[src/rtl/std_div_pipe_if.sv]
// Handshake and operand/result bundle between a controller and std_div_pipe.
// The controller drives go/left/right and consumes the results when done pulses.
interface std_div_pipe_if #(
    parameter int WIDTH = 32
);
    logic             go;
    logic [WIDTH-1:0] left;
    logic [WIDTH-1:0] right;
    logic [WIDTH-1:0] out_quotient;
    logic [WIDTH-1:0] out_remainder;
    logic             done;

    modport master (
        output go,
        output left,
        output right,
        input  out_quotient,
        input  out_remainder,
        input  done
    );

    modport slave (
        input  go,
        input  left,
        input  right,
        output out_quotient,
        output out_remainder,
        output done
    );
endinterface

[src/rtl/std_div_pipe.sv]
// Multi-cycle unsigned restoring divider: one quotient bit per clock, fixed
// latency of WIDTH+1 cycles from the go edge to the single-cycle done pulse.
module std_div_pipe #(
    parameter int WIDTH = 32
) (
    input  logic          clk,
    input  logic          reset,
    std_div_pipe_if.slave bus
);
    localparam int CW = $clog2(WIDTH);
    localparam logic [CW-1:0] LAST = CW'(WIDTH - 1);

    typedef enum logic [1:0] {
        ST_IDLE,
        ST_RUN,
        ST_DONE
    } state_t;

    state_t           state_reg,    state_next;
    logic [CW-1:0]    count_reg,    count_next;
    logic [WIDTH:0]   rem_reg,      rem_next;
    logic [WIDTH-1:0] shq_reg,      shq_next;
    logic [WIDTH-1:0] dividend_reg, dividend_next;
    logic [WIDTH-1:0] divisor_reg,  divisor_next;
    logic [WIDTH-1:0] quot_reg,     quot_next;
    logic [WIDTH-1:0] remout_reg,   remout_next;

    // One restoring step: shift the next dividend bit into the partial
    // remainder, subtract the divisor when it fits, and record the bit in Q.
    logic [WIDTH:0]   rem_shift;
    logic [WIDTH:0]   rem_diff;
    logic             fits;
    logic [WIDTH:0]   rem_step;
    logic [WIDTH-1:0] q_step;

    always_comb begin
        rem_shift = {rem_reg[WIDTH-1:0], shq_reg[WIDTH-1]};
        rem_diff  = rem_shift - {1'b0, divisor_reg};
        fits      = (rem_shift >= {1'b0, divisor_reg});
        rem_step  = fits ? rem_diff : rem_shift;
        q_step    = {shq_reg[WIDTH-2:0], fits};
    end

    always_comb begin
        state_next    = state_reg;
        count_next    = count_reg;
        rem_next      = rem_reg;
        shq_next      = shq_reg;
        dividend_next = dividend_reg;
        divisor_next  = divisor_reg;
        quot_next     = quot_reg;
        remout_next   = remout_reg;
        case (state_reg)
            ST_IDLE: begin
                if (bus.go) begin
                    state_next    = ST_RUN;
                    dividend_next = bus.left;
                    divisor_next  = bus.right;
                    shq_next      = bus.left;
                    rem_next      = '0;
                    count_next    = '0;
                end
            end
            ST_RUN: begin
                rem_next = rem_step;
                shq_next = q_step;
                if (count_reg == LAST) begin
                    state_next  = ST_DONE;
                    quot_next   = q_step;
                    remout_next = rem_step[WIDTH-1:0];
                end else begin
                    count_next = count_reg + CW'(1);
                end
            end
            ST_DONE: begin
                state_next = ST_IDLE;
            end
            default: begin
                state_next = ST_IDLE;
            end
        endcase
    end

    always_ff @(posedge clk) begin
        if (reset) begin
            state_reg    <= ST_IDLE;
            count_reg    <= '0;
            rem_reg      <= '0;
            shq_reg      <= '0;
            dividend_reg <= '0;
            divisor_reg  <= '0;
            quot_reg     <= '0;
            remout_reg   <= '0;
        end else begin
            state_reg    <= state_next;
            count_reg    <= count_next;
            rem_reg      <= rem_next;
            shq_reg      <= shq_next;
            dividend_reg <= dividend_next;
            divisor_reg  <= divisor_next;
            quot_reg     <= quot_next;
            remout_reg   <= remout_next;
        end
    end

    assign bus.out_quotient  = quot_reg;
    assign bus.out_remainder = remout_reg;
    assign bus.done          = (state_reg == ST_DONE);

    generate
        if (WIDTH < 2) begin : g_width_check
            $error("std_div_pipe: WIDTH must be at least 2");
        end
    endgenerate

    logic [2*WIDTH-1:0] check_sum;
    assign check_sum = ({{WIDTH{1'b0}}, quot_reg} * {{WIDTH{1'b0}}, divisor_reg})
                     + {{WIDTH{1'b0}}, remout_reg};

    always_ff @(posedge clk) begin
        if (!reset && bus.done && divisor_reg != '0) begin
            assert (check_sum == {{WIDTH{1'b0}}, dividend_reg})
                else $error("std_div_pipe: q*d+r does not equal the latched dividend");
        end
    end
endmodule

[src/flat_wrapper.sv]
// flat-port wrapper written by rule: the top's interface ports become plain ports
module std_div_pipe_flat 
#(
    parameter int WIDTH = 32
)
  (clk, reset, bus_go, bus_left, bus_right, bus_out_quotient, bus_out_remainder, bus_done);
  std_div_pipe_if #(.WIDTH(WIDTH)) bus_i ();
  input  logic clk;
  input  logic reset;
  input wire logic [$bits(bus_i.go)-1:0] bus_go;
  input wire logic [$bits(bus_i.left)-1:0] bus_left;
  input wire logic [$bits(bus_i.right)-1:0] bus_right;
  output wire logic [$bits(bus_i.out_quotient)-1:0] bus_out_quotient;
  output wire logic [$bits(bus_i.out_remainder)-1:0] bus_out_remainder;
  output wire logic [$bits(bus_i.done)-1:0] bus_done;
  assign bus_i.go = bus_go;
  assign bus_i.left = bus_left;
  assign bus_i.right = bus_right;
  assign bus_out_quotient = bus_i.out_quotient;
  assign bus_out_remainder = bus_i.out_remainder;
  assign bus_done = bus_i.done;
  std_div_pipe #(.WIDTH(WIDTH)) u_core (.clk(clk), .reset(reset), .bus(bus_i));
endmodule
[config.mk]
export PLATFORM = asap7
export DESIGN_NAME = std_div_pipe_flat
export DESIGN_NICKNAME = d
export VERILOG_FILES = /design/src/rtl/std_div_pipe_if.sv /design/src/rtl/std_div_pipe.sv /design/src/flat_wrapper.sv
export SDC_FILE = /design/constraint.sdc
export NUM_CORES = 1
export LEC_CHECK = 0
export ABC_AREA = 1
export BUFFER_PORTS_ARGS = -buffer_cell BUFx2_ASAP7_75t_R
export CAP_MARGIN = 20
export CORE_ASPECT_RATIO = 1.25
export CORE_MARGIN = 2
export CORE_UTILIZATION = 35
export CORNER = BC
export DETAILED_ROUTE_END_ITERATION = 10
export SYNTH_ARGS = -nofsm -noshare
export SYNTH_HDL_FRONTEND = slang
export SYNTH_SLANG_ARGS = --single-unit
[constraint.sdc]
# times in ps, capacitances in fF
create_clock -name clk -period 610 [get_ports clk]
set_clock_uncertainty 5 [all_clocks]
set_input_delay 122 -clock clk [delete_from_list [all_inputs] [get_ports clk]]
set_output_delay 122 -clock clk [all_outputs]
set_load 10 [all_outputs]
==> impl_metrics.env, run 1 <==
export IMPL_final_area_um2=183
export IMPL_cts_repair_resized=0
export IMPL_cts_sinks=167
export IMPL_antenna_left=0
export IMPL_ir_drop_mv=2.84
export IMPL_place_area_um2=175
export IMPL_setup_ws_ps=218
export IMPL_ys_ff_latch=167
export IMPL_synthToLayoutAreaGrowth_pct=9.21
export IMPL_syn_inst=1373
export IMPL_crit_path_end_kind="flop"
export IMPL_nFillCells=2331
export IMPL_hold_buffers=0
export IMPL_ios=132
export IMPL_crit_type="reg2reg"
export IMPL_ys_types=31
export IMPL_track_usage_pct=6.52
export IMPL_grt_pass1_vias=10400
export IMPL_status="finished, final reports clean"
export IMPL_grt_overflow=0
export IMPL_worst_pin_slew_ps=238
export IMPL_min_path_type="reg2reg"
export IMPL_num_rows=89
export IMPL_p_leak_nw=117
export IMPL_fin_crit_ps=392
export IMPL_drt_iter0_markers=164
export IMPL_switching_share_pct=35.7
export IMPL_place_congestion=0.581
export IMPL_fin_crit_sh_pct=64.2
export IMPL_chipWidth_um=23.6
export IMPL_report_power_total_mw=1.39
export IMPL_internal_power_uw=897
export IMPL_seq_area_um2=48.7
export IMPL_cp_max_fo=30
export IMPL_drc=0
export IMPL_grt_first_pass_wirelength_um=5580
export IMPL_die_height_um=28.5
export IMPL_cts_setup_buffers=0
export IMPL_start_kind="flop"
export IMPL_finalHoldViolCount=0
export IMPL_fp_coreArea_um2=468
export IMPL_layout_drive_gt1_share_pct=27.7
export IMPL_cts_clk_slew_worst_paths_ps=11
export IMPL_numPortBuffers=131
export IMPL_cp_required_ps=654
export IMPL_numCtsBuffers=17
export IMPL_vias_per_cell=6.68
export IMPL_synth_warnings=1
export IMPL_grt_max_degree=65
export IMPL_synth_area_um2=167
export IMPL_clock_latency_ps=66
export IMPL_rsz0062_at_grt="no"
export IMPL_dp_hpwl_um=2740
export IMPL_initial_utilization_pct=35.7
export IMPL_h_tree_depth=4
export IMPL_worstPathArrival_ps=436
export IMPL_maxSlewHeadroom_pct=25.7
export IMPL_dpl_worst_slack_ps=224
export IMPL_die_area_um2=670
export IMPL_power_per_cell_area_nw_per_um2=7630
export IMPL_fin_setup_tns_ps=0
export IMPL_routedWlPerCell_um=2.18
export IMPL_clockPowerShare_pct=33.6
export IMPL_p_switching_uw=498
export IMPL_fmax_ghz=2.55
export IMPL_seqPwrFrac_pct=33.3
export IMPL_dr_pass1_iters=4
export IMPL_syn_nets=1441
export IMPL_final_nets=1520
export IMPL_cts_tree="built"
export IMPL_yosysSeqAreaShare_pct=29.1
export IMPL_p_comb_share_pct=33.1
export IMPL_antenna_cells=0
export IMPL_setup_viol=0
export IMPL_whs_ps=31.1
export IMPL_clk_root_buffer_cell="BUFx8"
export IMPL_vias=11000
export IMPL_multi_input_area_um2=103
export IMPL_syn_area_per_cell_um2=0.122
export IMPL_cap_violations=0
export IMPL_drt_wl_total_um=3580
export IMPL_cts_buffer_depth=2
export IMPL_drv_slew=0
## metrics by stage
stage	std cells	utilization, %
final	1640	39.0
after global routing	1640	39.0
after CTS	1639	39.0
after detailed placement	1610	37.4
after global placement	1610	37.4
after floorplan	1373	-
## Yosys cell counts
cell	instances	area, um^2
AND2x2	20	1.75
AND2x4	20	2.92
AND3x1	3	0.262
AND4x1	1	0.102
AO21x1	69	6.04
AOI211x1	31	5.42
AOI21x1	172	20.1
BUFx12f	6	1.57
BUFx2	59	4.30
BUFx3	6	0.525
BUFx4f	1	0.117
BUFx5	3	0.350
BUFx6f	6	0.875
DFFHQNx1	167	48.7
FAx1	1	0.204
INVx1	182	7.96
INVx2	3	0.175
MAJx2	2	0.262
NAND2x1	191	16.7
NAND2x2	7	1.02
NOR2x1	163	14.3
NOR2x2	15	2.19
NOR3x1	4	0.642
OA211x2	52	6.07
OA21x2	34	3.47
OAI21x1	73	8.51
OR3x1	2	0.175
OR4x1	1	0.102
XNOR2x1	1	0.175
XNOR2x2	24	3.85
XOR2x2	54	8.66
## kinds of logic (layout without fill, tap and decap cells)
family | Yosys count | count (layout) | synth area share (%)
fa+ha+maj | 3 | 3 | 0.279
simple gates | 427 | 427 | 24.0
buf+inv | 266 | 355 | 9.48
xor+xnor | 79 | 79 | 7.58
flops | 167 | 167 | 29.1
compound gates | 431 | 431 | 29.6
## routing by layer
metal | vias to the layer above | global-route usage, % | wire (um)
M2 | 5983 | 14.4 | 1480
M5 | 0 | 1.92 | 110
M4 | 75 | 2.05 | 224
M3 | 354 | 13.3 | 1770
M7 | - | 0 | 0
M6 | 0 | 0 | 0
M1 | 4545 | - | -
## power groups by stage
stage	sequential, mW	clock [mW]	combinational, mW
finish	0.465	0.468	0.461
global route	0.466	0.489	0.484
CTS	0.465	0.474	0.463
detailed placement	0.477	0	0.462
global placement	0.477	0	0.462
floorplan	0.469	0	0.440
## worst max-delay path, cell delays in order, from the launching register on
cell      delay [ps]
DFFHQNx1          49
XNOR2x2           34
NAND2x1           16
INVx2             11
NAND2x2           15
NOR2x2            13
NAND2x2           10
INVx2              7
NAND2x2           10
AOI21x1           13
NOR2x2            58
BUFx16f           33
BUFx3             33
AND2x2            20
OAI21x1            8
AOI21x1           12
## placed cells by master (no fill, tap or decap)
master / synthesis / routed
NOR2x1: 163 / 162
NOR3x1: 4 / 4
NAND2x2: 7 / 7
BUFx4f: 1 / 1
BUFx16f: 0 / 17
INVx1: 182 / 179
BUFx8: 0 / 1
OR4x1: 1 / 1
INVx2: 3 / 6
AND2x2: 20 / 20
AND3x1: 3 / 3
NAND2x1: 191 / 191
AND2x4: 20 / 20
XNOR2x2: 24 / 24
AOI21x1: 172 / 172
AND4x1: 1 / 1
OR3x1: 2 / 2
AOI211x1: 31 / 31
OAI21x1: 73 / 73
CKINVDCx6p67: 0 / 1
XNOR2x1: 1 / 1
OA21x2: 34 / 34
BUFx2: 59 / 130
CKINVDCx5p33: 0 / 2
AO21x1: 69 / 69
BUFx3: 6 / 10
NOR2x2: 15 / 16
INVx3: 0 / 2
INVx5: 0 / 4
XOR2x2: 54 / 54
MAJx2: 2 / 2
INVx6: 0 / 2
DFFHQNx1: 167 / 167
FAx1: 1 / 1
OA211x2: 52 / 52
## area by class of cell
class	count	area share (%)
clock inverters	11	0.973
clock buffers	18	2.97
well taps	178	2.84
repair buffers	141	5.84
inverters	185	4.47
multi-input cells	940	56.3
flip-flops and latches	167	26.6
## final timing paths
path	start	to	slack, ps	cells after the start
max	u_core.divisor_reg[18]	u_core.rem_reg[14]	218	15
min	u_core.bus.out_quotient[27]	u_core.bus.out_quotient[27]	31	1
max reg2reg	u_core.divisor_reg[18]	u_core.rem_reg[14]	218	15
min reg2reg	u_core.bus.out_quotient[27]	u_core.bus.out_quotient[27]	31	1
Note: power is estimated with default switching activity, not from simulation.
==> run 2, diff against run 1 <==
==> constraint.sdc (replaced) <==
# times in ps, capacitances in fF
create_clock -name clk -period 340 [get_ports clk]
set_clock_uncertainty 5 [all_clocks]
set_input_delay 68 -clock clk [delete_from_list [all_inputs] [get_ports clk]]
set_output_delay 68 -clock clk [all_outputs]
set_load 10 [all_outputs]
==> impl_metrics.env, run 2 (synthesis results as in run 1) <==
export IMPL_maxSlewHeadroom_pct=19.3
export IMPL_fmax_ghz=3.31
export IMPL_die_area_um2=670
export IMPL_drt_iter0_markers=115
export IMPL_h_tree_depth=4
export IMPL_final_cells=1650
export IMPL_hold_depth=2
export IMPL_die_height_um=28.5
export IMPL_drv_slew=0
export IMPL_cts_repair_resized=0
export IMPL_rsz0062_at_grt="no"
export IMPL_layout_drive_gt1_share_pct=28.2
export IMPL_final_common_cell="NAND2x1"
export IMPL_fin_crit_ps=302
export IMPL_p_switching_uw=919
export IMPL_wl_m4_um=227
export IMPL_vias=11000
export IMPL_cts_sinks=167
export IMPL_crit_type="reg2reg"
export IMPL_final_nets=1527
export IMPL_dp_cells=1618
export IMPL_cap_violations=0
export IMPL_fp_coreArea_um2=468
export IMPL_layout_common_cells="NAND2x1, INVx1, AOI21x1"
export IMPL_antenna_left=0
export IMPL_finalHoldViolCount=0
export IMPL_fin_crit_sh_pct=88.8
export IMPL_grt_overflow=0
export IMPL_grt_first_pass_wirelength_um=5610
export IMPL_final_area_um2=185
export IMPL_r2r_cells=13
export IMPL_synthToLayoutAreaGrowth_pct=10.6
export IMPL_slowest_stage="DFFHQNx1"
export IMPL_cp_required_ps=381
export IMPL_cts_tree="built"
export IMPL_slowest_delay_ps=52
export IMPL_drt_wl_total_um=3590
export IMPL_status="finished, final reports clean"
export IMPL_grt_pass1_vias=10500
export IMPL_chipWidth_um=23.6
export IMPL_ir_drop_mv=5.31
export IMPL_num_rows=89
export IMPL_whs_ps=16.3
export IMPL_crit_path_end_kind="flop"
export IMPL_worstPathCellList="XOR2x2, NOR2x1, NAND2x1, NAND2x1, INVx1, OAI21x1, NAND2x2, AOI21x1, NOR2x2, BUFx6f, AND2x2, OAI21x1, AOI21x1"
export IMPL_hold_buffers=0
export IMPL_numCtsBuffers=17
export IMPL_setup_viol=0
export IMPL_timing_reg2reg_setup_slack_ps=38
export IMPL_holdPathEnd="u_core.divisor_reg[4]"
export IMPL_min_delay_start="bus_right[4]"
export IMPL_crit_family="simple AND/OR/NAND/NOR gates"
export IMPL_timing_rr_end="u_core.rem_reg[13]"
export IMPL_switching_share_pct=35.2
export IMPL_critPathBufInv=2
export IMPL_dp_hpwl_um=2770
export IMPL_min_path_type="in2reg"
export IMPL_start_kind="flop"
export IMPL_wl_m3_um=1780
export IMPL_clockPowerShare_pct=36.5
export IMPL_cts_clk_slew_worst_paths_ps=12
export IMPL_antenna_cells=0
export IMPL_dr_pass1_iters=4
export IMPL_report_power_total_mw=2.61
export IMPL_p_leak_nw=119
export IMPL_cts_setup_buffers=0
export IMPL_place_congestion=0.606
export IMPL_numPortBuffers=131
export IMPL_wl_m2_um=1480
export IMPL_routedWlPerCell_um=2.17
export IMPL_nFillCells=2394
export IMPL_cts_buffer_depth=2
export IMPL_drc=0
export IMPL_fin_setup_tns_ps=0
export IMPL_clock_latency_ps=63
export IMPL_internal_power_mw=1.69
export IMPL_worstPathArrival_ps=343
export IMPL_cp_max_fo=29
export IMPL_initial_utilization_pct=35.7
export IMPL_worst_pin_slew_ps=258
export IMPL_ios=132
export IMPL_clk_root_buffer_cell="BUFx8"
export IMPL_p_comb_share_pct=31.6
export IMPL_seqPwrFrac_pct=31.9
export IMPL_grt_max_degree=66
export IMPL_power_per_cell_area_nw_per_um2=14100
export IMPL_r2r_start="u_core.rem_reg[7]"
export IMPL_place_area_um2=176
export IMPL_critPathLaunch="u_core.rem_reg[7]"
export IMPL_track_usage_pct=6.52
export IMPL_vias_per_cell=6.68
## run 2: metrics by stage
stage	worst slack, ps	util [%]
after CTS	43.5	39.5
final	38.0	39.5
after global placement	52.6	37.7
after floorplan	73.1	-
after global routing	27.9	39.5
after detailed placement	49.8	37.7
## run 2: final cells by class
cell class                      instances  area [um^2]  share of cell area [%]
Multi-Input combinational cell        940          103                    55.6
Sequential cell                       167         48.7                    26.3
Timing Repair Buffer                  148         11.5                    6.22
Inverter                              185         8.18                    4.42
Clock buffer                           21         6.37                    3.44
Tap cell                              178         5.19                    2.80
Clock inverter                         11         2.38                    1.28
## run 2: layer usage
layer / global-route usage, % / share of wire (%) / vias up
M2: 14.2 / 41 / 6024
M4: 2.17 / 6.3 / 80
M6: 0 / 0 / 0
M7: 0 / 0 / -
M5: 1.67 / 2.8 / 0
M3: 13.5 / 49 / 357
M1: - / - / 4561
## run 2: worst max-delay path by stage
stage | to | slack, ps | cells after the start
2_1_floorplan | u_core.bus.out_remainder[26] | 73 | 15
3_3_place_gp | u_core.rem_reg[12] | 53 | 13
3_5_place_dp | u_core.rem_reg[12] | 50 | 13
4_1_cts | u_core.rem_reg[15] | 44 | 13
5_1_grt | u_core.rem_reg[13] | 28 | 13
6_report | u_core.rem_reg[13] | 38 | 13
## run 2: power groups by stage
stage	combinational (mW)	clock (mW)	sequential [mW]
5_1_grt	0.865	0.993	0.836
3_5_place_dp	0.827	0	0.856
6_report	0.825	0.953	0.834
4_1_cts	0.830	0.971	0.834
2_1_floorplan	0.790	0	0.841
3_3_place_gp	0.826	0	0.856
==> run 3, diff against run 2 <==
==> constraint.sdc (replaced) <==
# times in ps, capacitances in fF
create_clock -name clk -period 390 [get_ports clk]
set_clock_uncertainty 5 [all_clocks]
set_input_delay 78 -clock clk [delete_from_list [all_inputs] [get_ports clk]]
set_output_delay 78 -clock clk [all_outputs]
set_load 10 [all_outputs]
==> impl_metrics.env, run 3 (synthesis results as in run 1) <==
export IMPL_power_per_cell_area_nw_per_um2=12100
export IMPL_start_kind="flop"
export IMPL_min_path_type="in2reg"
export IMPL_h_tree_depth=4
export IMPL_track_usage_pct=6.63
export IMPL_hold_buffers=0
export IMPL_wl_m3_um=1790
export IMPL_crit_type="reg2reg"
export IMPL_cp_required_ps=431
export IMPL_cp_common_cell="NAND2x2"
export IMPL_drt_iter0_markers=151
export IMPL_critPathBufInv=3
export IMPL_drc=0
export IMPL_setup_viol=0
export IMPL_wl_m4_um=244
export IMPL_final_cells=1650
export IMPL_layout_common_cells="NAND2x1, INVx1, AOI21x1"
export IMPL_worstPathArrival_ps=363
export IMPL_final_common_cell="NAND2x1"
export IMPL_place_congestion=0.576
export IMPL_cts_repair_resized=0
export IMPL_die_height_um=28.5
export IMPL_p_leak_nw=118
export IMPL_num_rows=89
export IMPL_grt_overflow=0
export IMPL_drt_wl_total_um=3640
export IMPL_dp_hpwl_um=2790
export IMPL_fin_setup_tns_ps=0
export IMPL_grt_first_pass_wirelength_um=5670
export IMPL_routed_top_layer="M5"
export IMPL_dp_cells=1618
export IMPL_cts_tree="built"
export IMPL_maxSlewHeadroom_pct=51.2
export IMPL_rsz0062_at_grt="no"
export IMPL_fp_coreArea_um2=468
export IMPL_wl_m2_um=1500
export IMPL_numCtsBuffers=17
export IMPL_grt_max_degree=66
export IMPL_crit_family="simple AND/OR/NAND/NOR gates"
export IMPL_chipWidth_um=23.6
export IMPL_grt_pass1_vias=10700
export IMPL_nFillCells=2334
export IMPL_status="finished, final reports clean"
export IMPL_slowest_stage="DFFHQNx1"
export IMPL_fin_crit_ps=322
export IMPL_worst_pin_slew_ps=156
export IMPL_cts_clk_slew_worst_paths_ps=12
export IMPL_ios=132
export IMPL_layout_drive_gt1_share_pct=28.2
export IMPL_clk_root_buffer_cell="BUFx8"
export IMPL_fin_crit_sh_pct=82.5
export IMPL_drv_slew=0
export IMPL_crit_path_end_kind="flop"
export IMPL_finalHoldViolCount=0
export IMPL_ir_drop_mv=4.59
export IMPL_clock_latency_ps=70
export IMPL_initial_utilization_pct=35.7
export IMPL_synthToLayoutAreaGrowth_pct=10.1
export IMPL_routedWlPerCell_um=2.21
export IMPL_vias_per_cell=6.72
export IMPL_dr_pass1_iters=4
export IMPL_antenna_left=0
export IMPL_worstPathCellList="XNOR2x2, NAND2x1, INVx2, NAND2x2, NOR2x2, NAND2x2, INVx2, NAND2x2, AOI21x1, NOR2x2, BUFx6f, AND2x2, OAI21x1, AOI21x1"
export IMPL_fmax_ghz=3.11
export IMPL_slowest_delay_ps=50
export IMPL_vias=11100
export IMPL_cts_buffer_depth=2
export IMPL_cts_sinks=167
export IMPL_final_nets=1527
export IMPL_die_area_um2=670
export IMPL_cts_setup_buffers=0
export IMPL_numPortBuffers=131
export IMPL_antenna_cells=0
export IMPL_cp_max_fo=19
export IMPL_cap_violations=0
run 3: report_power, final:
part | switching [mW] | internal [mW] | total (mW)
clock network | 0.338 | 0.449 | 0.787
logic | 0.432 | 0.287 | 0.719
registers | 0.0381 | 0.688 | 0.726
total | 0.808 | 1.42 | 2.23
run 3: routing by layer:
metal | vias up | global-route usage, %
M1 | 4561 | -
M2 | 6075 | 14.7
M3 | 369 | 13.6
M4 | 77 | 1.95
M5 | 0 | 1.87
M6 | 0 | 0
M7 | - | 0
run 3: cell type report:
cell class / count / area [um^2] / area share, %
Sequential cell: 167 / 48.7 / 26.4
Inverter: 185 / 8.18 / 4.44
Clock buffer: 19 / 5.61 / 3.05
Multi-Input combinational cell: 940 / 103 / 55.8
Timing Repair Buffer: 148 / 11.5 / 6.25
Tap cell: 178 / 5.19 / 2.82
Clock inverter: 13 / 2.19 / 1.19
run 3: worst paths after layout:
path	start	endpoint	slack, ps	cells past startpoint
max reg2reg	u_core.divisor_reg[18]	u_core.rem_reg[20]	68	14
min	bus_right[15]	u_core.divisor_reg[15]	18	2
min reg2reg	u_core.bus.out_quotient[11]	u_core.bus.out_quotient[11]	31	1
max	u_core.divisor_reg[18]	u_core.rem_reg[20]	68	14
run 3: per-stage QoR:
step                      hold slack, ps  area [um^2]  worst slack [ps]  power, mW  util [%]
final                               17.7          184              68.1       2.23      39.3
after global routing                14.5          184              54.6       2.30      39.3
after CTS                           17.1          184              71.8       2.25      39.3
after detailed placement            31.2          176              78.3       1.47      37.7
after global placement              30.9          176              81.9       1.47      37.7
after floorplan                     30.1          167               123       1.42         -
